Note: the PDK is modified. The flow below ran on IHP SG13G2 with a modified .lib file, in which the cells' delays, pin capacitances and power were randomly rescaled. The results are therefore not those of the original IHP SG13G2. The other PDK files (.lef, .gds, wire RC) are unchanged.

===== src/rtl/fetch_pkg.sv =====
// Shared types and constants for the instruction fetch unit.
package fetch_pkg;

   localparam int PC_W    = 64;
   localparam int IMEM_AW = 10;
   localparam int INSTR_W = 64;

   localparam logic [PC_W-1:0] RESET_PC = 64'h0;
   localparam logic [PC_W-1:0] PC_STEP  = 64'd4;

   typedef enum logic [1:0] {
      BOOT  = 2'd0,
      FETCH = 2'd1,
      HOLD  = 2'd2
   } fetch_state_t;

   // Word address into instruction memory; wraps naturally at 2^IMEM_AW words.
   function automatic logic [IMEM_AW-1:0] pc_to_imem_addr(input logic [PC_W-1:0] pc);
      return IMEM_AW'(pc >> 2);
   endfunction

endpackage


===== src/rtl/fetch_pc_gen.sv =====
// Program counter register with redirect / increment / hold selection.
module fetch_pc_gen
   import fetch_pkg::*;
(
   input  logic               clk,
   input  logic               reset,
   input  logic               load_redirect,
   input  logic               advance,
   input  logic [PC_W-1:0]    redirect_pc,
   output logic [PC_W-1:0]    pc,
   output logic [IMEM_AW-1:0] imem_addr
);

   logic [PC_W-1:0] pc_q;
   logic [PC_W-1:0] pc_d;

   // Redirect wins over sequential advance; targets are forced word-aligned.
   always_comb begin
      pc_d = pc_q;
      if (load_redirect) begin
         pc_d = redirect_pc & ~PC_W'(3);
      end else if (advance) begin
         pc_d = pc_q + PC_STEP;
      end
   end

   // PC register.
   always_ff @(posedge clk or posedge reset) begin
      if (reset) begin
         pc_q <= RESET_PC;
      end else begin
         pc_q <= pc_d;
      end
   end

   assign pc        = pc_q;
   assign imem_addr = pc_to_imem_addr(pc_q);

endmodule


===== src/rtl/instruction_fetch_unit.sv =====
// Instruction fetch unit: owns the PC, registers the fetched instruction
// into the IF/ID slot and handles redirects from execute.
// Optional build macro IFU_PERF_CNT_EN adds saturating performance counters.
//
// state | meaning
// BOOT  | first edge after reset; memory settles on the reset address
// FETCH | slot may be refilled every cycle
// HOLD  | valid word waiting on decode; pc and slot frozen
module instruction_fetch_unit
   import fetch_pkg::*;
(
   input  logic               clk,
   input  logic               reset,
   output logic [IMEM_AW-1:0] imem_addr,
   input  logic [INSTR_W-1:0] imem_instr,
   input  logic               redirect_valid,
   input  logic [PC_W-1:0]    redirect_pc,
   input  logic               id_ready,
   output logic               if_valid,
   output logic [INSTR_W-1:0] if_instr,
   output logic [PC_W-1:0]    if_pc
`ifdef IFU_PERF_CNT_EN
   ,
   output logic [31:0]        perf_fetched,
   output logic [31:0]        perf_stall,
   output logic [31:0]        perf_flush
`endif
);

   fetch_state_t       state_q, state_d;
   logic               if_valid_q, if_valid_d;
   logic [INSTR_W-1:0] if_instr_q, if_instr_d;
   logic [PC_W-1:0]    if_pc_q, if_pc_d;

   logic               capture;
   logic               load_redirect;
   logic               slot_free;
   logic [PC_W-1:0]    pc;

   fetch_pc_gen u_pc_gen (
      .clk           (clk),
      .reset         (reset),
      .load_redirect (load_redirect),
      .advance       (capture),
      .redirect_pc   (redirect_pc),
      .pc            (pc),
      .imem_addr     (imem_addr)
   );

   assign slot_free = !if_valid_q || id_ready;

   // Next state, slot update and pc control; redirect outranks capture.
   always_comb begin
      state_d       = state_q;
      if_valid_d    = if_valid_q;
      if_instr_d    = if_instr_q;
      if_pc_d       = if_pc_q;
      capture       = 1'b0;
      load_redirect = 1'b0;

      case (state_q)
         BOOT: begin
            state_d = FETCH;
         end
         FETCH: begin
            if (redirect_valid) begin
               load_redirect = 1'b1;
               if_valid_d    = 1'b0;
               state_d       = FETCH;
            end else if (slot_free) begin
               capture = 1'b1;
               state_d = FETCH;
            end else begin
               state_d = HOLD;
            end
         end
         HOLD: begin
            if (redirect_valid) begin
               load_redirect = 1'b1;
               if_valid_d    = 1'b0;
               state_d       = FETCH;
            end else if (id_ready) begin
               capture = 1'b1;
               state_d = FETCH;
            end
         end
         default: begin
            state_d = BOOT;
         end
      endcase

      if (capture) begin
         if_instr_d = imem_instr;
         if_pc_d    = pc;
         if_valid_d = 1'b1;
      end
   end

   // State and IF/ID output register.
   always_ff @(posedge clk or posedge reset) begin
      if (reset) begin
         state_q    <= BOOT;
         if_valid_q <= 1'b0;
         if_instr_q <= '0;
         if_pc_q    <= '0;
      end else begin
         state_q    <= state_d;
         if_valid_q <= if_valid_d;
         if_instr_q <= if_instr_d;
         if_pc_q    <= if_pc_d;
      end
   end

   assign if_valid = if_valid_q;
   assign if_instr = if_instr_q;
   assign if_pc    = if_pc_q;

`ifdef IFU_PERF_CNT_EN
   logic [31:0] perf_fetched_q, perf_fetched_d;
   logic [31:0] perf_stall_q, perf_stall_d;
   logic [31:0] perf_flush_q, perf_flush_d;

   // Saturating event counters.
   always_comb begin
      perf_fetched_d = perf_fetched_q;
      perf_stall_d   = perf_stall_q;
      perf_flush_d   = perf_flush_q;
      if (if_valid_q && id_ready && (perf_fetched_q != 32'hFFFF_FFFF)) begin
         perf_fetched_d = perf_fetched_q + 32'd1;
      end
      if (if_valid_q && !id_ready && (perf_stall_q != 32'hFFFF_FFFF)) begin
         perf_stall_d = perf_stall_q + 32'd1;
      end
      if (load_redirect && if_valid_q && (perf_flush_q != 32'hFFFF_FFFF)) begin
         perf_flush_d = perf_flush_q + 32'd1;
      end
   end

   // Counter registers.
   always_ff @(posedge clk or posedge reset) begin
      if (reset) begin
         perf_fetched_q <= '0;
         perf_stall_q   <= '0;
         perf_flush_q   <= '0;
      end else begin
         perf_fetched_q <= perf_fetched_d;
         perf_stall_q   <= perf_stall_d;
         perf_flush_q   <= perf_flush_d;
      end
   end

   assign perf_fetched = perf_fetched_q;
   assign perf_stall   = perf_stall_q;
   assign perf_flush   = perf_flush_q;
`endif

endmodule


===== config.mk =====
export PLATFORM = ihp-sg13g2
export DESIGN_NAME = instruction_fetch_unit
export DESIGN_NICKNAME = d
export VERILOG_FILES = /design/src/rtl/fetch_pkg.sv /design/src/rtl/fetch_pc_gen.sv /design/src/rtl/instruction_fetch_unit.sv
export SDC_FILE = /design/constraint.sdc
export NUM_CORES = 1
export LEC_CHECK = 0
export BUFFER_PORTS_ARGS = -buffer_cell sg13g2_buf_2
export CAP_MARGIN = 20
export CORE_MARGIN = 20
export CORE_UTILIZATION = 48
export DETAILED_ROUTE_END_ITERATION = 8
export GPL_TIMING_DRIVEN = 0
export LIB_FILES = /design/modified/sg13g2_stdcell_typ_1p20V_25C.lib
export PLACE_DENSITY = 0.78
export SETUP_SLACK_MARGIN = 0.02
export SLEW_MARGIN = 20
export SYNTH_ARGS = -nofsm -noshare
export SYNTH_HDL_FRONTEND = slang
export SYNTH_SLANG_ARGS = --single-unit

===== constraint.sdc =====
create_clock -name clk -period 3.96 [get_ports clk]
set_input_delay 0.198 -clock clk [delete_from_list [all_inputs] [get_ports clk]]
set_output_delay 0.198 -clock clk [all_outputs]
set_load 0.01 [all_outputs]

===== ihp-sg13g2_excerpts/config.mk =====
# Excerpt of ihp-sg13g2/config.mk
# A value set with ?= is a default, which the design's own settings replace.
export DONT_USE_CELLS += \
sg13g2_lgcp_1 \
sg13g2_sighold \
sg13g2_slgcp_1 \
sg13g2_dfrbp_2
export IO_PLACER_V ?= Metal2
export IO_PLACER_H ?= Metal3
export CORE_MARGIN ?= 17.5
export PLACE_DENSITY ?= 0.65
export MIN_ROUTING_LAYER    ?= Metal2
export MAX_ROUTING_LAYER    ?= Metal5

===== ihp-sg13g2_excerpts/tech.lef =====
# Excerpt of ihp-sg13g2/lef/sg13g2_tech.lef
LAYER Metal1
  TYPE ROUTING ;
  DIRECTION HORIZONTAL ;
  PITCH 0.42 ;
  WIDTH 0.16 ;
END Metal1
LAYER Metal2
  TYPE ROUTING ;
  DIRECTION VERTICAL ;
  PITCH 0.48 ;
  WIDTH 0.20 ;
END Metal2
LAYER Metal3
  TYPE ROUTING ;
  DIRECTION HORIZONTAL ;
  PITCH 0.42 ;
  WIDTH 0.20 ;
END Metal3
LAYER Metal4
  TYPE ROUTING ;
  DIRECTION VERTICAL ;
  PITCH 0.48 ;
  WIDTH 0.20 ;
END Metal4
LAYER Metal5
  TYPE ROUTING ;
  DIRECTION HORIZONTAL ;
  PITCH 0.42 ;
  WIDTH 0.20 ;
END Metal5
# Excerpt of ihp-sg13g2/lef/sg13g2_stdcell.lef
SITE CoreSite
  CLASS CORE ;
  SIZE 0.48 BY 3.78 ;
END CoreSite

===== ihp-sg13g2_excerpts/setRC.tcl =====
# Excerpt of ihp-sg13g2/setRC.tcl
# kohm/um and pF/um, for estimates until the routed wires are extracted.
set_layer_rc -layer Metal2 -resistance 2.53519E-03 -capacitance 1.69121E-04
set_layer_rc -layer Metal3 -resistance 1.54329E-03 -capacitance 1.82832E-04
set_layer_rc -layer Metal4 -resistance 6.31424E-04 -capacitance 1.66454E-04
set_layer_rc -layer Metal5 -resistance 6.84051E-04 -capacitance 8.57431E-05
set_wire_rc -signal -resistance 2.07259E-03 -capacitance 1.73072E-04
set_wire_rc -clock -resistance 2.48603E-03 -capacitance 1.44812E-04

===== ihp-sg13g2_excerpts/modified/cells.lib =====
/* Modified .lib (not the original IHP SG13G2 values) */
/* An excerpt, not the whole library; the values are the modified ones that the flow read. It holds,
   for a selection of cell families, the type with the most instances after synthesis of run 1. Some
   cells of the worst setup path after synthesis of run 1 are included. Delay tables are given for
   some arcs of that path, cut to the rows and columns near its slews and loads. Further tables are
   examples, with their first few index points only. Everything else is left out. */
/* /design/modified/sg13g2_stdcell_typ_1p20V_25C.lib (modified) */
library (sg13g2_stdcell_typ_1p20V_25C) {
  delay_model : table_lookup;
  capacitive_load_unit (1,pf);
  leakage_power_unit : "1pW";
  time_unit : "1ns";
  voltage_unit : "1V";
  nom_voltage : 1.2;
  power_lut_template (POWER_7x7ds1) {
    variable_1 : input_transition_time;
    variable_2 : total_output_net_capacitance;
  }
  lu_table_template (TIMING_DELAY_7x7ds1) {
    variable_1 : input_net_transition;
    variable_2 : total_output_net_capacitance;
  }
  power_lut_template (passive_POWER_7x1ds1) {
    variable_1 : input_transition_time;
  }
  cell (sg13g2_a22oi_1) {
    area : 10.8486;
    cell_leakage_power : 143.031;
    pin (Y) {
      direction : "output";
      function : "!((A1*A2)+(B1*B2))";
      max_capacitance : 0.3;
      timing () {
        related_pin : "A1";
        timing_sense : negative_unate;
        timing_type : combinational;
        cell_rise (TIMING_DELAY_7x7ds1) {
          index_1 ("0.0186, 0.0966");
          index_2 ("0.001, 0.0234, 0.039");
          values ( \
            "0.0659719, 0.226371, 0.336404", \
            "0.100074, 0.267004, 0.377492" \
          );
        }
      }
    }
    pin (A1) {
      direction : "input";
      capacitance : 0.00226564;
      rise_capacitance : 0.00224882;
      fall_capacitance : 0.00228245;
    }
    pin (A2) {
      direction : "input";
      capacitance : 0.00225985;
      rise_capacitance : 0.00229735;
      fall_capacitance : 0.00222236;
    }
    pin (B1) {
      direction : "input";
      capacitance : 0.00221765;
      rise_capacitance : 0.00231779;
      fall_capacitance : 0.00211751;
    }
    pin (B2) {
      direction : "input";
      capacitance : 0.00220123;
      rise_capacitance : 0.00224752;
      fall_capacitance : 0.00215496;
    }
  }
  cell (sg13g2_and2_1) {
    area : 9.072;
    cell_leakage_power : 107.336;
    pin (X) {
      direction : "output";
      function : "(A*B)";
      max_capacitance : 0.3;
    }
    pin (A) {
      direction : "input";
      capacitance : 0.00183064;
      rise_capacitance : 0.00183195;
      fall_capacitance : 0.00182933;
    }
    pin (B) {
      direction : "input";
      capacitance : 0.00182601;
      rise_capacitance : 0.00186444;
      fall_capacitance : 0.00178757;
    }
  }
  cell (sg13g2_and3_1) {
    area : 12.7008;
    pin (X) {
      direction : "output";
      function : "(A*B*C)";
      max_capacitance : 0.3;
      timing () {
        related_pin : "C";
        timing_sense : positive_unate;
        timing_type : combinational;
        cell_rise (TIMING_DELAY_7x7ds1) {
          index_1 ("0.0186, 0.0966");
          index_2 ("0.001, 0.0234");
          values ( \
            "0.153419, 0.265703", \
            "0.19668, 0.309936" \
          );
        }
      }
    }
    pin (A) {
      direction : "input";
      capacitance : 0.00182572;
      rise_capacitance : 0.00182059;
      fall_capacitance : 0.00183084;
    }
    pin (B) {
      direction : "input";
      capacitance : 0.00181038;
      rise_capacitance : 0.0018407;
      fall_capacitance : 0.00178005;
    }
    pin (C) {
      direction : "input";
      capacitance : 0.00181619;
      rise_capacitance : 0.00185516;
      fall_capacitance : 0.00177721;
    }
  }
  cell (sg13g2_buf_1) {
    area : 7.2576;
    cell_leakage_power : 78.3251;
    pin (X) {
      direction : "output";
      function : "A";
      max_capacitance : 0.3;
      timing () {
        related_pin : "A";
        timing_sense : positive_unate;
        timing_type : combinational;
        cell_rise (TIMING_DELAY_7x7ds1) {
          index_1 ("0.0186, 0.0966");
          index_2 ("0.001, 0.0234, 0.039");
          values ( \
            "0.0437368, 0.101477, 0.139824", \
            "0.0730174, 0.131321, 0.16973" \
          );
        }
        cell_fall (TIMING_DELAY_7x7ds1) {
          index_1 ("0.0186, 0.0966");
          index_2 ("0.001, 0.0234");
          values ( \
            "0.0463745, 0.0949441", \
            "0.0752235, 0.12508" \
          );
        }
      }
    }
    pin (A) {
      direction : "input";
      capacitance : 0.00156174;
      rise_capacitance : 0.00158198;
      fall_capacitance : 0.00154149;
    }
  }
  cell (sg13g2_dfrbpq_1) {
    area : 48.9888;
    cell_leakage_power : 658.566;
    pin (Q) {
      direction : "output";
      function : "IQ";
      max_capacitance : 0.3;
      timing () {
        related_pin : "CLK";
        timing_sense : non_unate;
        timing_type : rising_edge;
        cell_rise (TIMING_DELAY_7x7ds1) {
          index_1 ("0.0186, 0.0966");
          index_2 ("0.001, 0.0234");
          values ( \
            "0.211021, 0.299101", \
            "0.261742, 0.350598" \
          );
        }
      }
    }
    pin (CLK) {
      direction : "input";
      capacitance : 0.00210496;
      rise_capacitance : 0.00225671;
      fall_capacitance : 0.00192791;
      internal_power () {
        rise_power (passive_POWER_7x1ds1) {
          index_1 ("0.0186, 0.0966");
          values ( \
            "0.0208785, 0.0201483" \
          );
        }
      }
    }
    pin (D) {
      direction : "input";
      capacitance : 0.00107891;
      rise_capacitance : 0.00107124;
      fall_capacitance : 0.00108659;
    }
    pin (RESET_B) {
      direction : "input";
      capacitance : 0.00386586;
      rise_capacitance : 0.00387341;
      fall_capacitance : 0.00385957;
    }
    ff (IQ,IQN) {
      clear : "RESET_B'";
      clocked_on : "CLK";
      next_state : "D";
    }
  }
  cell (sg13g2_inv_1) {
    area : 5.4432;
    cell_leakage_power : 77.4939;
    pin (Y) {
      direction : "output";
      function : "!(A)";
      max_capacitance : 0.3;
      timing () {
        related_pin : "A";
        timing_sense : negative_unate;
        timing_type : combinational;
        cell_rise (TIMING_DELAY_7x7ds1) {
          index_1 ("0.0186, 0.0966");
          index_2 ("0.001, 0.0234, 0.039");
          values ( \
            "0.0289962, 0.119705, 0.180673", \
            "0.0561651, 0.179604, 0.243002" \
          );
        }
      }
    }
    pin (A) {
      direction : "input";
      capacitance : 0.00289612;
      rise_capacitance : 0.00294839;
      fall_capacitance : 0.00284387;
    }
  }
  cell (sg13g2_mux2_1) {
    area : 18.144;
    cell_leakage_power : 221.705;
    pin (X) {
      direction : "output";
      function : "(!S*A0)+(S*A1)";
      max_capacitance : 0.3;
      timing () {
        related_pin : "A0";
        timing_sense : positive_unate;
        timing_type : combinational;
        cell_rise (TIMING_DELAY_7x7ds1) {
          index_1 ("0.0186, 0.0966");
          index_2 ("0.001, 0.0234, 0.039");
          values ( \
            "0.0793178, 0.150218, 0.194784", \
            "0.114972, 0.186207, 0.23087" \
          );
        }
      }
      internal_power () {
        related_pin : "S";
        rise_power (POWER_7x7ds1) {
          index_1 ("0.0186, 0.0966, 0.174");
          index_2 ("0.001, 0.0234");
          values ( \
            "0.0146136, 0.0152264", \
            "0.0144665, 0.0150482", \
            "0.0144163, 0.014884" \
          );
        }
      }
    }
    pin (A0) {
      direction : "input";
      capacitance : 0.00236347;
      rise_capacitance : 0.00239956;
      fall_capacitance : 0.00232737;
    }
    pin (A1) {
      direction : "input";
      capacitance : 0.00245192;
      rise_capacitance : 0.00248787;
      fall_capacitance : 0.00241597;
    }
    pin (S) {
      direction : "input";
      capacitance : 0.00429276;
      rise_capacitance : 0.0043321;
      fall_capacitance : 0.00425343;
    }
  }
  cell (sg13g2_nand2_1) {
    area : 7.2576;
    cell_leakage_power : 66.6214;
    pin (Y) {
      direction : "output";
      function : "!(A*B)";
      max_capacitance : 0.3;
    }
    pin (A) {
      direction : "input";
      capacitance : 0.00210673;
      rise_capacitance : 0.00213718;
      fall_capacitance : 0.00207628;
    }
    pin (B) {
      direction : "input";
      capacitance : 0.00217403;
      rise_capacitance : 0.0022601;
      fall_capacitance : 0.00208795;
    }
  }
  cell (sg13g2_nand4_1) {
    area : 10.8864;
    pin (Y) {
      direction : "output";
      function : "!(A*B*C*D)";
      max_capacitance : 0.3;
      timing () {
        related_pin : "D";
        timing_sense : negative_unate;
        timing_type : combinational;
        cell_fall (TIMING_DELAY_7x7ds1) {
          index_1 ("0.0186, 0.0966, 0.174");
          index_2 ("0.001, 0.0234");
          values ( \
            "0.0821267, 0.258281", \
            "0.107706, 0.287085", \
            "0.125235, 0.310302" \
          );
        }
      }
    }
    pin (A) {
      direction : "input";
      capacitance : 0.00209585;
      rise_capacitance : 0.0021188;
      fall_capacitance : 0.00207289;
    }
    pin (B) {
      direction : "input";
      capacitance : 0.00219755;
      rise_capacitance : 0.0022681;
      fall_capacitance : 0.00212699;
    }
    pin (C) {
      direction : "input";
      capacitance : 0.00221122;
      rise_capacitance : 0.00229105;
      fall_capacitance : 0.0021314;
    }
    pin (D) {
      direction : "input";
      capacitance : 0.00218952;
      rise_capacitance : 0.00227853;
      fall_capacitance : 0.00210052;
    }
  }
  cell (sg13g2_nor2_1) {
    area : 7.2576;
    cell_leakage_power : 102.825;
    pin (Y) {
      direction : "output";
      function : "!(A+B)";
      max_capacitance : 0.3;
    }
    pin (A) {
      direction : "input";
      capacitance : 0.00297987;
      rise_capacitance : 0.00295194;
      fall_capacitance : 0.0030078;
    }
    pin (B) {
      direction : "input";
      capacitance : 0.00286068;
      rise_capacitance : 0.00293291;
      fall_capacitance : 0.00278843;
    }
  }
  cell (sg13g2_nor4_2) {
    area : 21.7728;
    pin (Y) {
      direction : "output";
      function : "!(A+B+C+D)";
      max_capacitance : 0.6;
      timing () {
        related_pin : "B";
        timing_sense : negative_unate;
        timing_type : combinational;
        cell_rise (TIMING_DELAY_7x7ds1) {
          index_1 ("0.0186, 0.0966");
          index_2 ("0.001, 0.0468");
          values ( \
            "0.111722, 0.400269", \
            "0.138361, 0.428303" \
          );
        }
      }
    }
    pin (A) {
      direction : "input";
      capacitance : 0.0056437;
      rise_capacitance : 0.0055785;
      fall_capacitance : 0.00570889;
    }
    pin (B) {
      direction : "input";
      capacitance : 0.00560282;
      rise_capacitance : 0.00558581;
      fall_capacitance : 0.00561981;
    }
    pin (C) {
      direction : "input";
      capacitance : 0.00555862;
      rise_capacitance : 0.00558615;
      fall_capacitance : 0.00553109;
    }
    pin (D) {
      direction : "input";
      capacitance : 0.00542329;
      rise_capacitance : 0.00560431;
      fall_capacitance : 0.00524227;
    }
  }
  cell (sg13g2_o21ai_1) {
    area : 9.072;
    cell_leakage_power : 116.509;
    pin (Y) {
      direction : "output";
      function : "!((A1+A2)*B1)";
      max_capacitance : 0.3;
      timing () {
        related_pin : "A2";
        timing_sense : negative_unate;
        timing_type : combinational;
        cell_fall (TIMING_DELAY_7x7ds1) {
          index_1 ("0.0186, 0.0966, 0.174");
          index_2 ("0.001, 0.0234");
          values ( \
            "0.0369631, 0.125653", \
            "0.0588117, 0.158617", \
            "0.070755, 0.185793" \
          );
        }
      }
      internal_power () {
        related_pin : "B1";
        rise_power (POWER_7x7ds1) {
          index_1 ("0.0186, 0.0966, 0.174");
          index_2 ("0.001, 0.0234, 0.039");
          values ( \
            "0.00214041, 0.00278949, 0.00277986", \
            "0.00194658, 0.00249118, 0.00254044", \
            "0.00213398, 0.00230836, 0.00248069" \
          );
        }
      }
    }
    pin (A1) {
      direction : "input";
      capacitance : 0.00354013;
      rise_capacitance : 0.00363739;
      fall_capacitance : 0.00344287;
    }
    pin (A2) {
      direction : "input";
      capacitance : 0.00350763;
      rise_capacitance : 0.00370392;
      fall_capacitance : 0.00331134;
    }
    pin (B1) {
      direction : "input";
      capacitance : 0.00337011;
      rise_capacitance : 0.0034646;
      fall_capacitance : 0.00327562;
    }
  }
  cell (sg13g2_or3_1) {
    area : 12.7008;
    cell_leakage_power : 138.992;
    pin (X) {
      direction : "output";
      function : "(A+B+C)";
      max_capacitance : 0.3;
      timing () {
        related_pin : "A";
        timing_sense : positive_unate;
        timing_type : combinational;
        cell_rise (TIMING_DELAY_7x7ds1) {
          index_1 ("0.0186, 0.0966, 0.174");
          index_2 ("0.001, 0.0234, 0.039");
          values ( \
            "0.0787588, 0.16128, 0.214607", \
            "0.128639, 0.211642, 0.264919", \
            "0.162552, 0.246887, 0.300118" \
          );
        }
      }
    }
    pin (A) {
      direction : "input";
      capacitance : 0.00267206;
      rise_capacitance : 0.00268295;
      fall_capacitance : 0.00266117;
    }
    pin (B) {
      direction : "input";
      capacitance : 0.00260346;
      rise_capacitance : 0.00264131;
      fall_capacitance : 0.00256561;
    }
    pin (C) {
      direction : "input";
      capacitance : 0.00247517;
      rise_capacitance : 0.00257437;
      fall_capacitance : 0.00237598;
    }
  }
  cell (sg13g2_tielo) {
    area : 7.2576;
    cell_leakage_power : 57.848;
    pin (L_LO) {
      direction : "output";
      function : "0";
    }
  }
  cell (sg13g2_xor2_1) {
    area : 14.5152;
    cell_leakage_power : 166.335;
    pin (X) {
      direction : "output";
      function : "(A^B)";
      max_capacitance : 0.3;
      timing () {
        related_pin : "A";
        timing_sense : non_unate;
        timing_type : combinational;
        cell_rise (TIMING_DELAY_7x7ds1) {
          index_1 ("0.0186, 0.0966");
          index_2 ("0.001, 0.0234");
          values ( \
            "0.0575517, 0.186854", \
            "0.0855928, 0.219292" \
          );
        }
      }
    }
    pin (A) {
      direction : "input";
      capacitance : 0.00488348;
      rise_capacitance : 0.0049416;
      fall_capacitance : 0.00482535;
    }
    pin (B) {
      direction : "input";
      capacitance : 0.00436527;
      rise_capacitance : 0.00443425;
      fall_capacitance : 0.00429628;
    }
  }
}

(results with the modified .lib)
* The excerpt's cells in the synthesized netlist of run 1
** Instances and area
- dfrbpq_1 :: number 191, total area 9356.9 um2
- mux2_1 :: number 105, total area 1905.1 um2
- nand2_1 :: number 90, total area 653.2 um2
- buf_1 :: number 83, total area 602.4 um2
- o21ai_1 :: number 73, total area 662.3 um2
- inv_1 :: number 37, total area 201.4 um2
- nand4_1 :: number 33, total area 359.3 um2
- a22oi_1 :: number 28, total area 303.8 um2
- nor2_1 :: number 21, total area 152.4 um2
- and2_1 :: number 10, total area 90.7 um2
- and3_1 :: number 7, total area 88.9 um2
- or3_1 :: number 5, total area 63.5 um2
- nor4_2 :: number 2, total area 43.5 um2
- xor2_1 :: number 2, total area 29.0 um2
- tielo :: number 1, total area 7.3 um2
- other types (18) :: number 183, total area 1921.4 um2
- all cells :: number 871, total area 16441.0 um2

* Slew, load and delay along the worst setup path after synthesis of run 1
No wires, ideal clock.
** Launch
- Path type :: reg2reg
- Launch clock arrival :: 0.0000 ns
** Arc by arc
- dfrbpq_1 :: arc CLK->Q, transitions rise->rise, input slew 0.0000 ns, load 0.0094 pF, arc delay 0.2319 ns
- and4_1 :: arc D->X, transitions rise->rise, input slew 0.0667 ns, load 0.0016 pF, arc delay 0.2370 ns
- buf_1 :: arc A->X, transitions rise->rise, input slew 0.0506 ns, load 0.0086 pF, arc delay 0.0756 ns
- nand4_1 :: arc D->Y, transitions rise->fall, input slew 0.0406 ns, load 0.0015 pF, arc delay 0.0936 ns
- buf_1 :: arc A->X, transitions fall->fall, input slew 0.0615 ns, load 0.0074 pF, arc delay 0.0763 ns
- nor4_2 :: arc B->Y, transitions fall->rise, input slew 0.0301 ns, load 0.0213 pF, arc delay 0.2439 ns
- and4_1 :: arc C->X, transitions rise->rise, input slew 0.2498 ns, load 0.0060 pF, arc delay 0.3299 ns
- buf_8 :: arc A->X, transitions rise->rise, input slew 0.0796 ns, load 0.0176 pF, arc delay 0.0810 ns
- and3_1 :: arc C->X, transitions rise->rise, input slew 0.0222 ns, load 0.0037 pF, arc delay 0.1690 ns
- o21ai_1 :: arc A2->Y, transitions rise->fall, input slew 0.0533 ns, load 0.0011 pF, arc delay 0.0470 ns
** End of the path
- Data arrival time :: 1.5851 ns
- Required time :: 3.7959 ns
- Path slack :: 2.2108 ns

(results with the modified .lib)
==> parameters.txt, run 1 <==
Parameter                              Value

Status
  Outcome    finished, violations left
  Violations in the final reports    fanout limit

Floorplanning
  FP Rows    48
  Die Outline Area    50,700 sq um
  Number of tap cells inserted    0
  Vertical die dimension    225 um
  Die outline width    225 um
  Starting density of the core    49.0%
  Placeable core area    33,500 sq um
  Number of I/O pins    271

Route
  Via density    6.36
  Starting DRT DRC Count    436
  DR DRC count    0
  Detailed-router iteration count before antenna repair    5
  Routed vias    8,027
  Metal3 WL post-DR    20.0 mm
  WL Metal2    20.2 mm
  Detailed-routed wire length on Metal4    2.27 mm
  Max layer used    Metal5
  Wire length reported by the detailed router    42.5 mm
  DR WL/cell    33.7 um
  Routed Antenna Nets    0

Clocking
  Count of clock tree sinks    191
  Number of buffers between clock root and the deepest sink    3
  Worst skew pair latency    280 ps
  Cts hold-fix bufs    0
  TritonCTS buffer count    49
  Clock tree root buffer cell    buf_8
  Clock input transition at the sequential cells of the worst setup and hold paths    20 ps
  Clock tree from TritonCTS    done
  H-Tree Level Count    5
  Number of resized instances in the post-cts repair step    0
  Buffers inserted during post-CTS setup optimization    0

STA
  Setup TNS    0 ps
  Post-Route Hold Slack    78.7 ps
  Slew Limit Headroom    86.8%
  Fin. max-slew vios    0
  Worst-case setup margin in the final layout    1790 ps
  RSZ-0062 raised after global routing    false
  Setup violators final    0
  Pins over their fanout limit    1
  Achievable clock frequency    461 MHz
  Final Hold Vio Count    0
  Share of the clock period used by the worst path    54.7%
  Final setup skew    5.90 ps
  Min cycle time layout    2170 ps
  Slew at the pin with the worst max-slew slack    331 ps

Synth
  Instance count of the mapped netlist    871
  Multiplexer share of the synthesized area    11.6%
  Area fraction in compound gates after synthesis    7.86%
  Combinational family with the most area after synthesis    simple AND/OR/NAND/NOR gates
  Post-synth cell types    33
  Simple-gate share of the synthesized area    16.7%
  Total standard cell area after synthesis    16,400 sq um
  Portion of the post-synthesis area used by sequential elements    56.9%
  Warning count from the yosys run    1
  Mean instance size in the synthesized netlist    18.9 sq um
  Xor and xnor fraction of the mapped netlist area    0.265%
  Number of storage elements in the synthesis netlist    191

Power and ir drop
  Pwr/cell area    572 nW/um^2
  Pleak    928 nW
  Power share of the combinational group    21.7%
  Relative contribution of the clock network to total power    15.1%
  Internal Pwr Total    0.0101 W
  Part of the total power dissipated in sequential elements    63.2%
  P_sw    0.00191 W
  Worst supply voltage drop on vdd    8.90 mV
  Switching power share of the total    16.0%

Global route
  Maximum number of pins on one net before global-route repair    17
  Wire length of the first global-routing pass    63.1 mm
  Grt ovf    0
  Number of global-route vias before repair    8,210
  Initial antenna violation count    0
  Aggregate global-route resource usage    11.0%

Setup path
  Setup slack, reg-to-reg    1790 ps
  Critical register-to-register path endpoint    u_pc_gen.pc[61]$_DFFE_PP0P_
  Critical path origin    u_pc_gen.pc[8]$_DFFE_PP0P_
  Critical path data arrival time    2280 ps
  Type of element capturing the critical path    flip-flop
  Nature of the critical path startpoint    flip-flop
  Critical path required time    4080 ps
  R2R Path Start    u_pc_gen.pc[8]$_DFFE_PP0P_
  Number of cells on the worst reg-to-reg path    11
  Biggest fanout along the worst timing path    8
  Kind of critical path    reg -> reg

Finish
  Utilization of the core after routing    62.4%
  Layout cell share with drive strength beyond 1    27.2%
  Synthesis-to-finish area growth    27.3%
  Final-stage net count    1,396
  Most common cell after layout, fill and taps aside    buf_2
  Antenna cells    0
  Total non-filler cell area in the finished layout    20,900 sq um
  Top library cells by usage in the layout, fill and taps aside    buf_2, dfrbpq_1, buf_1

Hold path
  End of the worst hold path    u_pc_gen.pc[13]$_DFFE_PP0P_
  Worst Hold Launch    redirect_pc[13]
  Hold crit path type    in -> reg
  Worst hold path cell count    3

Place
  Placed standard-cell area    19,400 sq um
  Placed wire-length estimate after detailed placement    34.1 mm
  I/O Buffers    265
  Dpl ws    1800 ps
  Global placer's final weighted congestion    0.595

Flow run
  Max capacitance violation total    0
==> through the flow <==
step	std cells	power, W
6_report	1263	0.0120
5_1_grt	1263	0.0123
4_1_cts	1263	0.0120
3_5_place_dp	1213	0.0102
3_3_place_gp	1137	0.0101
2_1_floorplan	872	0.00911
==> synthesized netlist by cell type (all sizes together) <==
master	instances	share of area, %
xnor2	1	0.088
tielo	1	0.044
or4	2	0.18
nand2	92	4.1
mux2	105	12
nand2b	11	0.61
nand4	33	2.2
a21o	6	0.46
nand3	61	3.4
a21oi	18	0.99
nor2b	9	0.50
o21ai	73	4.0
nor4	9	0.73
nand3b	9	0.70
or2	5	0.28
or3	5	0.39
inv	37	1.2
a221oi	6	0.53
nor3	14	0.82
buf	106	5.5
dfrbpq	191	57
a22oi	28	1.8
xor2	2	0.18
and3	7	0.54
and4	9	0.79
and2	10	0.55
nor2	21	0.93
==> worst max-delay path: stages (launching register included) <==
cell      delay (ps)
dfrbpq_1         230
buf_4            100
nand4_1          220
or2_1            200
buf_4             80
buf_1            140
nor4_2           210
buf_1            190
and4_1           310
buf_8             90
and3_1           180
o21ai_1           60
==> per-layer routing <==
metal | global-route usage [%] | vias to the layer above
Metal1 | - | 3973
Metal2 | 25.9 | 3744
Metal3 | 18.3 | 299
Metal4 | 0.621 | 11
Metal5 | 0 | -
==> final cells by class <==
class	count	area [sq um]
plain buffers	106	896
flip-flops and latches	191	9360
tie cells	2	14.5
repair buffers	341	2960
fillers	1678	12600
clock buffers	50	1520
inverters	37	203
multi-input cells	536	5980
==> kinds of logic after synthesis <==
logic type      after synthesis
mux                         105
flops                       191
other cells                   1
compound gates              131
xor+xnor                      3
simple gates                297
buf+inv                     143
==> power groups by stage <==
stage	sequential, W	clock [W]	combinational (W)
global placement	0.00761	0	0.00248
detailed placement	0.00760	0	0.00259
floorplan	0.00771	0	0.00140
global route	0.00765	0.00190	0.00280
finish	0.00757	0.00180	0.00260
CTS	0.00757	0.00182	0.00261
==> flip-flops by register name, indices dropped and copies added, names as in the netlist <==
signal       flops
if_valid         1
state_q          2
if_instr        64
if_pc           62
u_pc_gen.pc     62
==> how the worst max path moves through the flow <==
stage / end / slack [ps] / depth (start not counted)
floorplan: if_instr[0]$_DFFE_PP0P_ / 1610 / 1
finish: u_pc_gen.pc[61]$_DFFE_PP0P_ / 1790 / 11
CTS: if_pc[9]$_DFFE_PP0P_ / 1800 / 12
global route: if_pc[9]$_DFFE_PP0P_ / 1620 / 12
global placement: if_pc[62]$_DFFE_PP0P_ / 630 / 2
detailed placement: if_pc[18]$_DFFE_PP0P_ / 1800 / 12
No activity file was read; power rests on OpenSTA's default activity.
==> run 2: changes to the inputs <==
--- a/config.mk
+++ b/config.mk
@@ -8,11 +8,11 @@
 export BUFFER_PORTS_ARGS = -buffer_cell sg13g2_buf_2
 export CAP_MARGIN = 20
 export CORE_MARGIN = 20
-export CORE_UTILIZATION = 48
+export CORE_UTILIZATION = 53
 export DETAILED_ROUTE_END_ITERATION = 8
 export GPL_TIMING_DRIVEN = 0
 export LIB_FILES = /design/modified/sg13g2_stdcell_typ_1p20V_25C.lib
-export PLACE_DENSITY = 0.78
+export PLACE_DENSITY = 0.82
 export SETUP_SLACK_MARGIN = 0.02
 export SLEW_MARGIN = 20
 export SYNTH_ARGS = -nofsm -noshare
==> constraint.sdc (replaced) <==
create_clock -name clk -period 2.25 [get_ports clk]
set_input_delay 0.1125 -clock clk [delete_from_list [all_inputs] [get_ports clk]]
set_output_delay 0.1125 -clock clk [all_outputs]
set_load 0.01 [all_outputs]
(results with the modified .lib)
==> parameters.txt, run 2 (synthesized netlist as in run 1, its figures left out) <==
Parameter                              Value

Clocking
  Number of buffers between clock root and the deepest sink    3 (unchanged)
  Count of clock tree sinks    191 (unchanged)
  Clock tree root buffer cell    buf_8
  Worst skew pair latency    290 ps (about the same)
  TritonCTS buffer count    49 (unchanged)
  Clock input transition at the sequential cells of the worst setup and hold paths    30 ps (about the same)
  H-Tree Level Count    5 (unchanged)
  Clock tree from TritonCTS    done

Finish
  Final-stage net count    1,429 (+2.4%)
  Synthesis-to-finish area growth    30.4%
  Top library cells by usage in the layout, fill and taps aside    buf_2, dfrbpq_1, buf_1
  Post-Layout Cell Count    1,296 (+2.6%)
  Layout cell share with drive strength beyond 1    26.9% (-0.38 points)
  Most common cell after layout, fill and taps aside    buf_2
  Antenna cells    0 (unchanged)
  Largest register FFs    64 (unchanged)

Global route
  Wire length of the first global-routing pass    65.2 mm (+3.3%)
  Number of global-route vias before repair    8,248 (+0.46%)
  Maximum number of pins on one net before global-route repair    17 (unchanged)
  Aggregate global-route resource usage    12.4% (+1.4 points)
  Grt ovf    0 (unchanged)
  Initial antenna violation count    0 (unchanged)

Flow run
  Max capacitance violation total    0 (unchanged)

Power and ir drop
  Pleak    687 nW (-26%)
  Switching power share of the total    16.6% (+0.65 points)
  Worst supply voltage drop on vdd    15.7 mV (+77%)
  P_sw    0.00354 W (+85%)
  Internal Pwr Total    0.0177 W (+76%)
  Relative contribution of the clock network to total power    15.0% (about the same)
  Pwr/cell area    992 nW/um^2 (+73%)
  Power share of the combinational group    22.1% (+0.4 points)
  Part of the total power dissipated in sequential elements    62.9% (-0.3 points)

Route
  Starting DRT DRC Count    575 (+32%)
  Metal3 WL post-DR    21.0 mm (+5.1%)
  WL Metal2    22.0 mm (+8.7%)
  DR DRC count    0 (unchanged)
  Wire length reported by the detailed router    46.1 mm (+8.4%)
  Detailed-router iteration count before antenna repair    4 (-1)
  Routed Antenna Nets    0 (unchanged)
  Via density    6.52 (+2.5%)
  Routed vias    8,444 (+5.2%)
  DR WL/cell    35.6 um (+5.6%)
  Detailed-routed wire length on Metal4    3.08 mm (+36%)

STA
  Min cycle time layout    2100 ps (-71.3 ps)
  Setup violators final    0 (unchanged)
  Final setup skew    21.7 ps (+15.8 ps)
  Final Hold Vio Count    0 (unchanged)
  Fin. max-slew vios    0 (unchanged)
  Pins over their fanout limit    1 (unchanged)
  Worst-case setup margin in the final layout    154 ps (-1640 ps)
  Post-Route Hold Slack    22.2 ps (-56.5 ps)
  Achievable clock frequency    477 MHz (+3.4%)
  RSZ-0062 raised after global routing    false
  Slew at the pin with the worst max-slew slack    317 ps (-13.6 ps)
  Setup TNS    0 ps (unchanged)
  Share of the clock period used by the worst path    93.2% (+38 points)
  Slew Limit Headroom    87.4% (+0.54 points)

Floorplanning
  Die Outline Area    46,700 sq um (-7.8%)
  Die outline width    216 um (-4.0%)
  Number of I/O pins    271 (unchanged)
  FP Rows    45 (-6.3%)
  Number of tap cells inserted    0 (unchanged)
  Starting density of the core    55.0% (+6.0 points)
  Placeable core area    29,900 sq um (-11%)
  Vertical die dimension    216 um (-4.0%)

Hold path
  Worst hold path cell count    3 (unchanged)
  Hold crit path type    in -> reg

Setup path
  Critical path data arrival time    2210 ps (-70 ps)
  Worst stage delay on the critical path    250 ps (-60 ps)
  Cell Chain, Critical Path    buf_1, nor2b_1, a22oi_1, nor2_1, buf_1, buf_1, buf_1, buf_1, buf_1, buf_1, mux2_1
  Critical path required time    2360 ps (-1720 ps)
  Kind of critical path    reg -> reg
  Biggest fanout along the worst timing path    8 (unchanged)
  Type of element capturing the critical path    flip-flop
  Cell with the largest stage delay on the worst path    mux2_1
  Number of cells on the worst reg-to-reg path    11 (unchanged)
  Most prevalent standard cell on the critical path    buf_1
  Nature of the critical path startpoint    flip-flop

Status
  Outcome    finished, violations left
  Violations in the final reports    fanout limit

Place
  Dpl ws    136 ps (-1670 ps)
  Placed Instances    1,214 (+0.082%)
  Global placer's final weighted congestion    0.631 (+6.0%)
  I/O Buffers    265 (unchanged)
  Placed wire-length estimate after detailed placement    34.4 mm (+0.78%)
-- run 2: cell count changes in the layout (fill, tap and decap cells not counted) --
cell,before,now
buf_1,159,158
buf_2,279,283
dlygate4sd3_1,0,30
inv_2,1,0
inv_4,0,1
-- run 2: layout make-up --
cell class	count	area, sq um
Multi-Input combinational cell	536	5980
Fill cell	1288	8440
Clock buffer	50	1520
Tie cell	2	14.5
Timing Repair Buffer	374	3470
Buffer	106	898
Sequential cell	191	9360
Inverter	37	207
-- run 2: worst max-delay path: cells and delay by family, from the launching register on --
family / cells / cell delay [ps]
muxes: 1 / 250
buffers and inverters: 7 / 1050
and+or+nand+nor: 2 / 240
AOI/OAI and AO/OA: 1 / 170
DFF: 1 / 220
-- run 2: what timing repair did --
item | CTS | global route
gates resized for setup | 0 | 3
endpoints found under the setup margin | 0 | 16
setup buffers | 0 | 2
hold buffers | 3 | 27
hold endpoints to repair | 3 | 27
-- run 2: worst paths after layout --
path | start | to | slack (ps)
setup / recovery | state_q[1]$_DFFE_PP0P_ | if_instr[42]$_DFFE_PP0P_ | 150
hold / removal | redirect_pc[45] | u_pc_gen.pc[45]$_DFFE_PP0P_ | 20
setup reg to reg | state_q[1]$_DFFE_PP0P_ | if_instr[42]$_DFFE_PP0P_ | 150
hold reg to reg | if_pc[11]$_DFFE_PP0P_ | if_pc[11]$_DFFE_PP0P_ | 340
max in group asynchronous | reset | if_pc[31]$_DFFE_PP0P_ | 1060
min in group asynchronous | reset | u_pc_gen.pc[28]$_DFFE_PP0P_ | 370
-- run 2: per-layer routing --
layer	vias up	share of wire (%)	GRT usage, %
Metal1	4030	-	-
Metal2	4011	48	29.5
Metal3	397	46	20.3
Metal4	6	6.7	1.03
Metal5	-	0.10	0
-- run 2: power groups by stage --
stage	registers [W]	clock network, W	logic (W)
floorplan	0.0135	0	0.00247
global route	0.0135	0.00334	0.00505
detailed placement	0.0134	0	0.00457
finish	0.0134	0.00320	0.00470
CTS	0.0133	0.00318	0.00464
global placement	0.0133	0	0.00436
-- run 2: per-stage QoR --
| stage | area [sq um] | total power (W) | util [%] |
|---|---|---|---|
| after floorplan | 16500 | 0.0160 | - |
| after global placement | 18900 | 0.0177 | 63.1 |
| after detailed placement | 19400 | 0.0180 | 65.0 |
| after CTS | 21000 | 0.0212 | 70.2 |
| after global routing | 21400 | 0.0219 | 71.8 |
| final | 21400 | 0.0213 | 71.8 |
==> run 3: changes to the inputs <==
--- a/config.mk
+++ b/config.mk
@@ -8,13 +8,15 @@
 export BUFFER_PORTS_ARGS = -buffer_cell sg13g2_buf_2
 export CAP_MARGIN = 20
 export CORE_MARGIN = 20
-export CORE_UTILIZATION = 53
+export CORE_UTILIZATION = 56
+export CTS_BUF_LIST = sg13g2_buf_8
 export DETAILED_ROUTE_END_ITERATION = 8
 export GPL_TIMING_DRIVEN = 0
 export LIB_FILES = /design/modified/sg13g2_stdcell_typ_1p20V_25C.lib
-export PLACE_DENSITY = 0.82
+export PLACE_DENSITY = 0.83
 export SETUP_SLACK_MARGIN = 0.02
 export SLEW_MARGIN = 20
 export SYNTH_ARGS = -nofsm -noshare
 export SYNTH_HDL_FRONTEND = slang
+export SYNTH_HIERARCHICAL = 1
 export SYNTH_SLANG_ARGS = --single-unit
(results with the modified .lib)
==> parameters.txt, run 3 <==
Parameter                              Value

Status
  Outcome    finished, violations left
  Violations in the final reports    fanout limit

Place
  Placed wire-length estimate after detailed placement    38.6 mm (+12%)
  Dpl ws    -769 ps (-905 ps)
  Placed standard-cell area    22,700 sq um (+17%)
  I/O Buffers    266 (+0.38%)
  Global placer's final weighted congestion    0.569 (-9.8%)

Clocking
  Clock input transition at the sequential cells of the worst setup and hold paths    20 ps (about the same)
  TritonCTS buffer count    49 (unchanged)
  Clock tree root buffer cell    buf_8
  Count of clock tree sinks    193 (+1.0%)
  Clock tree from TritonCTS    done
  H-Tree Level Count    5 (unchanged)
  Worst skew pair latency    240 ps (-50 ps)
  Number of buffers between clock root and the deepest sink    3 (unchanged)

STA
  Setup TNS    0 ps (unchanged)
  Fin. max-slew vios    0 (unchanged)
  Min cycle time layout    2130 ps (+38.0 ps)
  Worst-case setup margin in the final layout    116 ps (-38.0 ps)
  Final setup skew    7.36 ps (-14.4 ps)
  Share of the clock period used by the worst path    94.8% (+1.7 points)
  Slew Limit Headroom    86.6% (-0.73 points)
  Achievable clock frequency    469 MHz (-1.8%)
  RSZ-0062 raised after global routing    true
  Final Hold Vio Count    0 (unchanged)
  Pins over their fanout limit    1 (unchanged)
  Setup violators final    0 (unchanged)
  Slew at the pin with the worst max-slew slack    335 ps (+18.2 ps)

Finish
  FF/Latch Area    9450 sq um (+1.0%)
  Layout fillers    1,489 (+16%)
  Most common cell after layout, fill and taps aside    buf_2
  Synthesis-to-finish area growth    24.7%
  Final-stage net count    1,720 (+20%)
  Multi-input gate area    8170 sq um (+37%)
  Antenna cells    0 (unchanged)
  Top library cells by usage in the layout, fill and taps aside    buf_2, buf_1, dfrbpq_1
  Total non-filler cell area in the finished layout    24,200 sq um (+13%)
  Layout cell share with drive strength beyond 1    24.3% (-2.6 points)

Route
  DR WL/cell    30.6 um (-14%)
  Detailed-router iteration count before antenna repair    4 (unchanged)
  Wire length reported by the detailed router    48.6 mm (+5.3%)
  DR DRC count    0 (unchanged)
  Starting DRT DRC Count    648 (+13%)
  Via density    6.44 (-1.2%)
  Routed vias    10,217 (+21%)
  Routed Antenna Nets    0 (unchanged)

Floorplanning
  Starting density of the core    57.6% (+2.6 points)
  Number of tap cells inserted    0 (unchanged)
  Vertical die dimension    226 um (+4.7%)
  Die Outline Area    51,200 sq um (+9.6%)
  Placeable core area    33,700 sq um (+13%)
  FP Rows    48 (+6.7%)
  Number of I/O pins    271 (unchanged)
  Die outline width    226 um (+4.7%)

Global route
  Wire length of the first global-routing pass    73.4 mm (+13%)
  Number of global-route vias before repair    10,245 (+24%)
  Initial antenna violation count    0 (unchanged)
  Most utilized layer in the global route result    Metal2
  Metal3 global-route usage    18.9% (-1.3 points)
  Maximum number of pins on one net before global-route repair    17 (unchanged)
  Grt ovf    0 (unchanged)
  Aggregate global-route resource usage    12.4% (-0.055 points)
  Metal2 global-route usage    31.2% (+1.7 points)
  Global routing Metal4 resource utilization    0.831% (-0.20 points)

Synth
  Mean instance size in the synthesized netlist    17.2 sq um (-9.0%)
  Multiplexer share of the synthesized area    5.98% (-5.6 points)
  Proportion of netlist area held by the largest area contributor    48.7% (-8.2 points)
  Total standard cell area after synthesis    19,400 sq um (+18%)
  Commonest register cell after synthesis    dfrbpq_1
  Instance count of the mapped netlist    1,131 (+30%)
  Top post-synthesis cells by area    dfrbpq_1, nand3_1, mux2_1
  Post-synth cell types    33 (unchanged)
  Combinational family with the most area after synthesis    simple AND/OR/NAND/NOR gates
  Most used standard cells in the synthesized netlist    dfrbpq_1, nand3_1, buf_1, nor2b_1, inv_1
  Simple-gate share of the synthesized area    24.3% (+7.6 points)
  Warning count from the yosys run    4 (+3)
  Number of storage elements in the synthesis netlist    193 (+1.0%)
  Xor and xnor fraction of the mapped netlist area    3.59% (+3.3 points)
  Most common cell in the synthesized netlist    dfrbpq_1
  Synth area leader    dfrbpq_1
  Portion of the post-synthesis area used by sequential elements    48.7% (-8.2 points)
  Area fraction in compound gates after synthesis    8.13% (+0.27 points)

Setup path
  Type of element capturing the critical path    flip-flop
  Count of buffer and inverter cells on the critical path    13 (+6)
  Nature of the critical path startpoint    flip-flop
  Critical path data arrival time    2210 ps (about the same)
  Critical path required time    2330 ps (-30 ps)
  Cell with the largest stage delay on the worst path    dfrbpq_1
  Worst stage delay on the critical path    240 ps (about the same)
  Biggest fanout along the worst timing path    8 (unchanged)
  Most prevalent standard cell on the critical path    buf_8
  Kind of critical path    reg -> reg
  Crit-path leading delay family    buffers and inverters
  R2R Path Start    state_q[1]$_DFFE_PP0P_
  Setup slack, reg-to-reg    120 ps (-40 ps)
  Critical register-to-register path endpoint    u_pc_gen/pc[59]$_DFFE_PP0P_
  Cell Chain, Critical Path    buf_8, xor2_1, buf_8, a22oi_1, buf_8, buf_16, buf_16, buf_16, inv_8, nand3_1, buf_2, nor4_2, buf_2, buf_8, nand3_1, buf_2, buf_8, buf_4, or4_1, nand3_1
  Number of cells on the worst reg-to-reg path    20 (+9)

Power and ir drop
  Pwr/cell area    896 nW/um^2 (-9.7%)
  Worst supply voltage drop on vdd    10.6 mV (-33%)
  Total power of the final layout    0.0217 W (+2.0%)
  Pleak    765 nW (+11%)

Hold path
  End of the worst hold path    u_pc_gen/pc[10]$_DFFE_PP0P_
  Worst Hold Launch    redirect_pc[10]
  Hold crit path type    in -> reg
  Worst hold path cell count    3 (unchanged)

Flow run
  Max capacitance violation total    0 (unchanged)
## run 3: worst max path at each step
stage / startpoint / endpoint / slack [ps] / cells past startpoint
after floorplan: state_q[0]$_DFFE_PP0P_ / u_pc_gen/pc[61]$_DFFE_PP0P_ / 420 / 15
after global placement: reset / if_instr[10]$_DFFE_PP0P_ / -250 / 2
after detailed placement: state_q[0]$_DFFE_PP0P_ / u_pc_gen/pc[61]$_DFFE_PP0P_ / -770 / 19
after CTS: state_q[1]$_DFFE_PP0P_ / u_pc_gen/pc[11]$_DFFE_PP0P_ / 20 / 14
after global routing: state_q[0]$_DFFE_PP0P_ / u_pc_gen/pc[53]$_DFFE_PP0P_ / 10 / 19
final: state_q[1]$_DFFE_PP0P_ / u_pc_gen/pc[59]$_DFFE_PP0P_ / 120 / 20
## run 3: area by class of cell
cell class	instances	share of cell area (%)
plain buffers	130	5.85
clock buffers	49	4.77
clock inverters	1	0.0225
inverters	77	1.80
multi-input cells	729	33.7
flip-flops and latches	193	39.0
tie cells	2	0.0599
repair buffers	406	14.7
## run 3: layer usage
metal   up-vias  wire (um)
Metal5        -          0
Metal4        0       2980
Metal3      412      21500
Metal2     4761      24100
Metal1     5044          -
## run 3: logic make-up (layout without fill, tap and decap cells)
kind of cell | count (synthesis) | in the layout
flip-flops | 193 | 193
other | 1 | 2
XOR/XNOR | 48 | 48
AO/OA/AOI/OAI | 133 | 133
multiplexers | 64 | 64
AND/OR/NAND/NOR | 484 | 484
buffers and inverters | 208 | 663
## run 3: stage by stage
step | util, % | instances | hold slack, ps
after floorplan | - | 1132 | 221
after detailed placement | 67.5 | 1521 | 281
after global routing | 71.9 | 1587 | 16.6
after global placement | 64.8 | 1398 | 278
after CTS | 71.5 | 1583 | 25.0
final | 71.9 | 1587 | 38.0
## run 3: timing repair
action,in CTS,in global routing
endpoints found under the setup margin,62,47
pin swaps,3,7
hold buffers,0,0
gates resized for setup,19,19
setup buffers,12,7
gates cloned,0,0
## run 3: report_power, final
| part | internal [W] | switching [W] |
|---|---|---|
| clock | 0.00176 | 0.000803 |
| combinational | 0.00320 | 0.00238 |
| sequential | 0.0129 | 0.000633 |
## run 3: worst min-delay path: stages
cell and delay, ps:
buf_2 50, nand2_1 30, o21ai_1 30
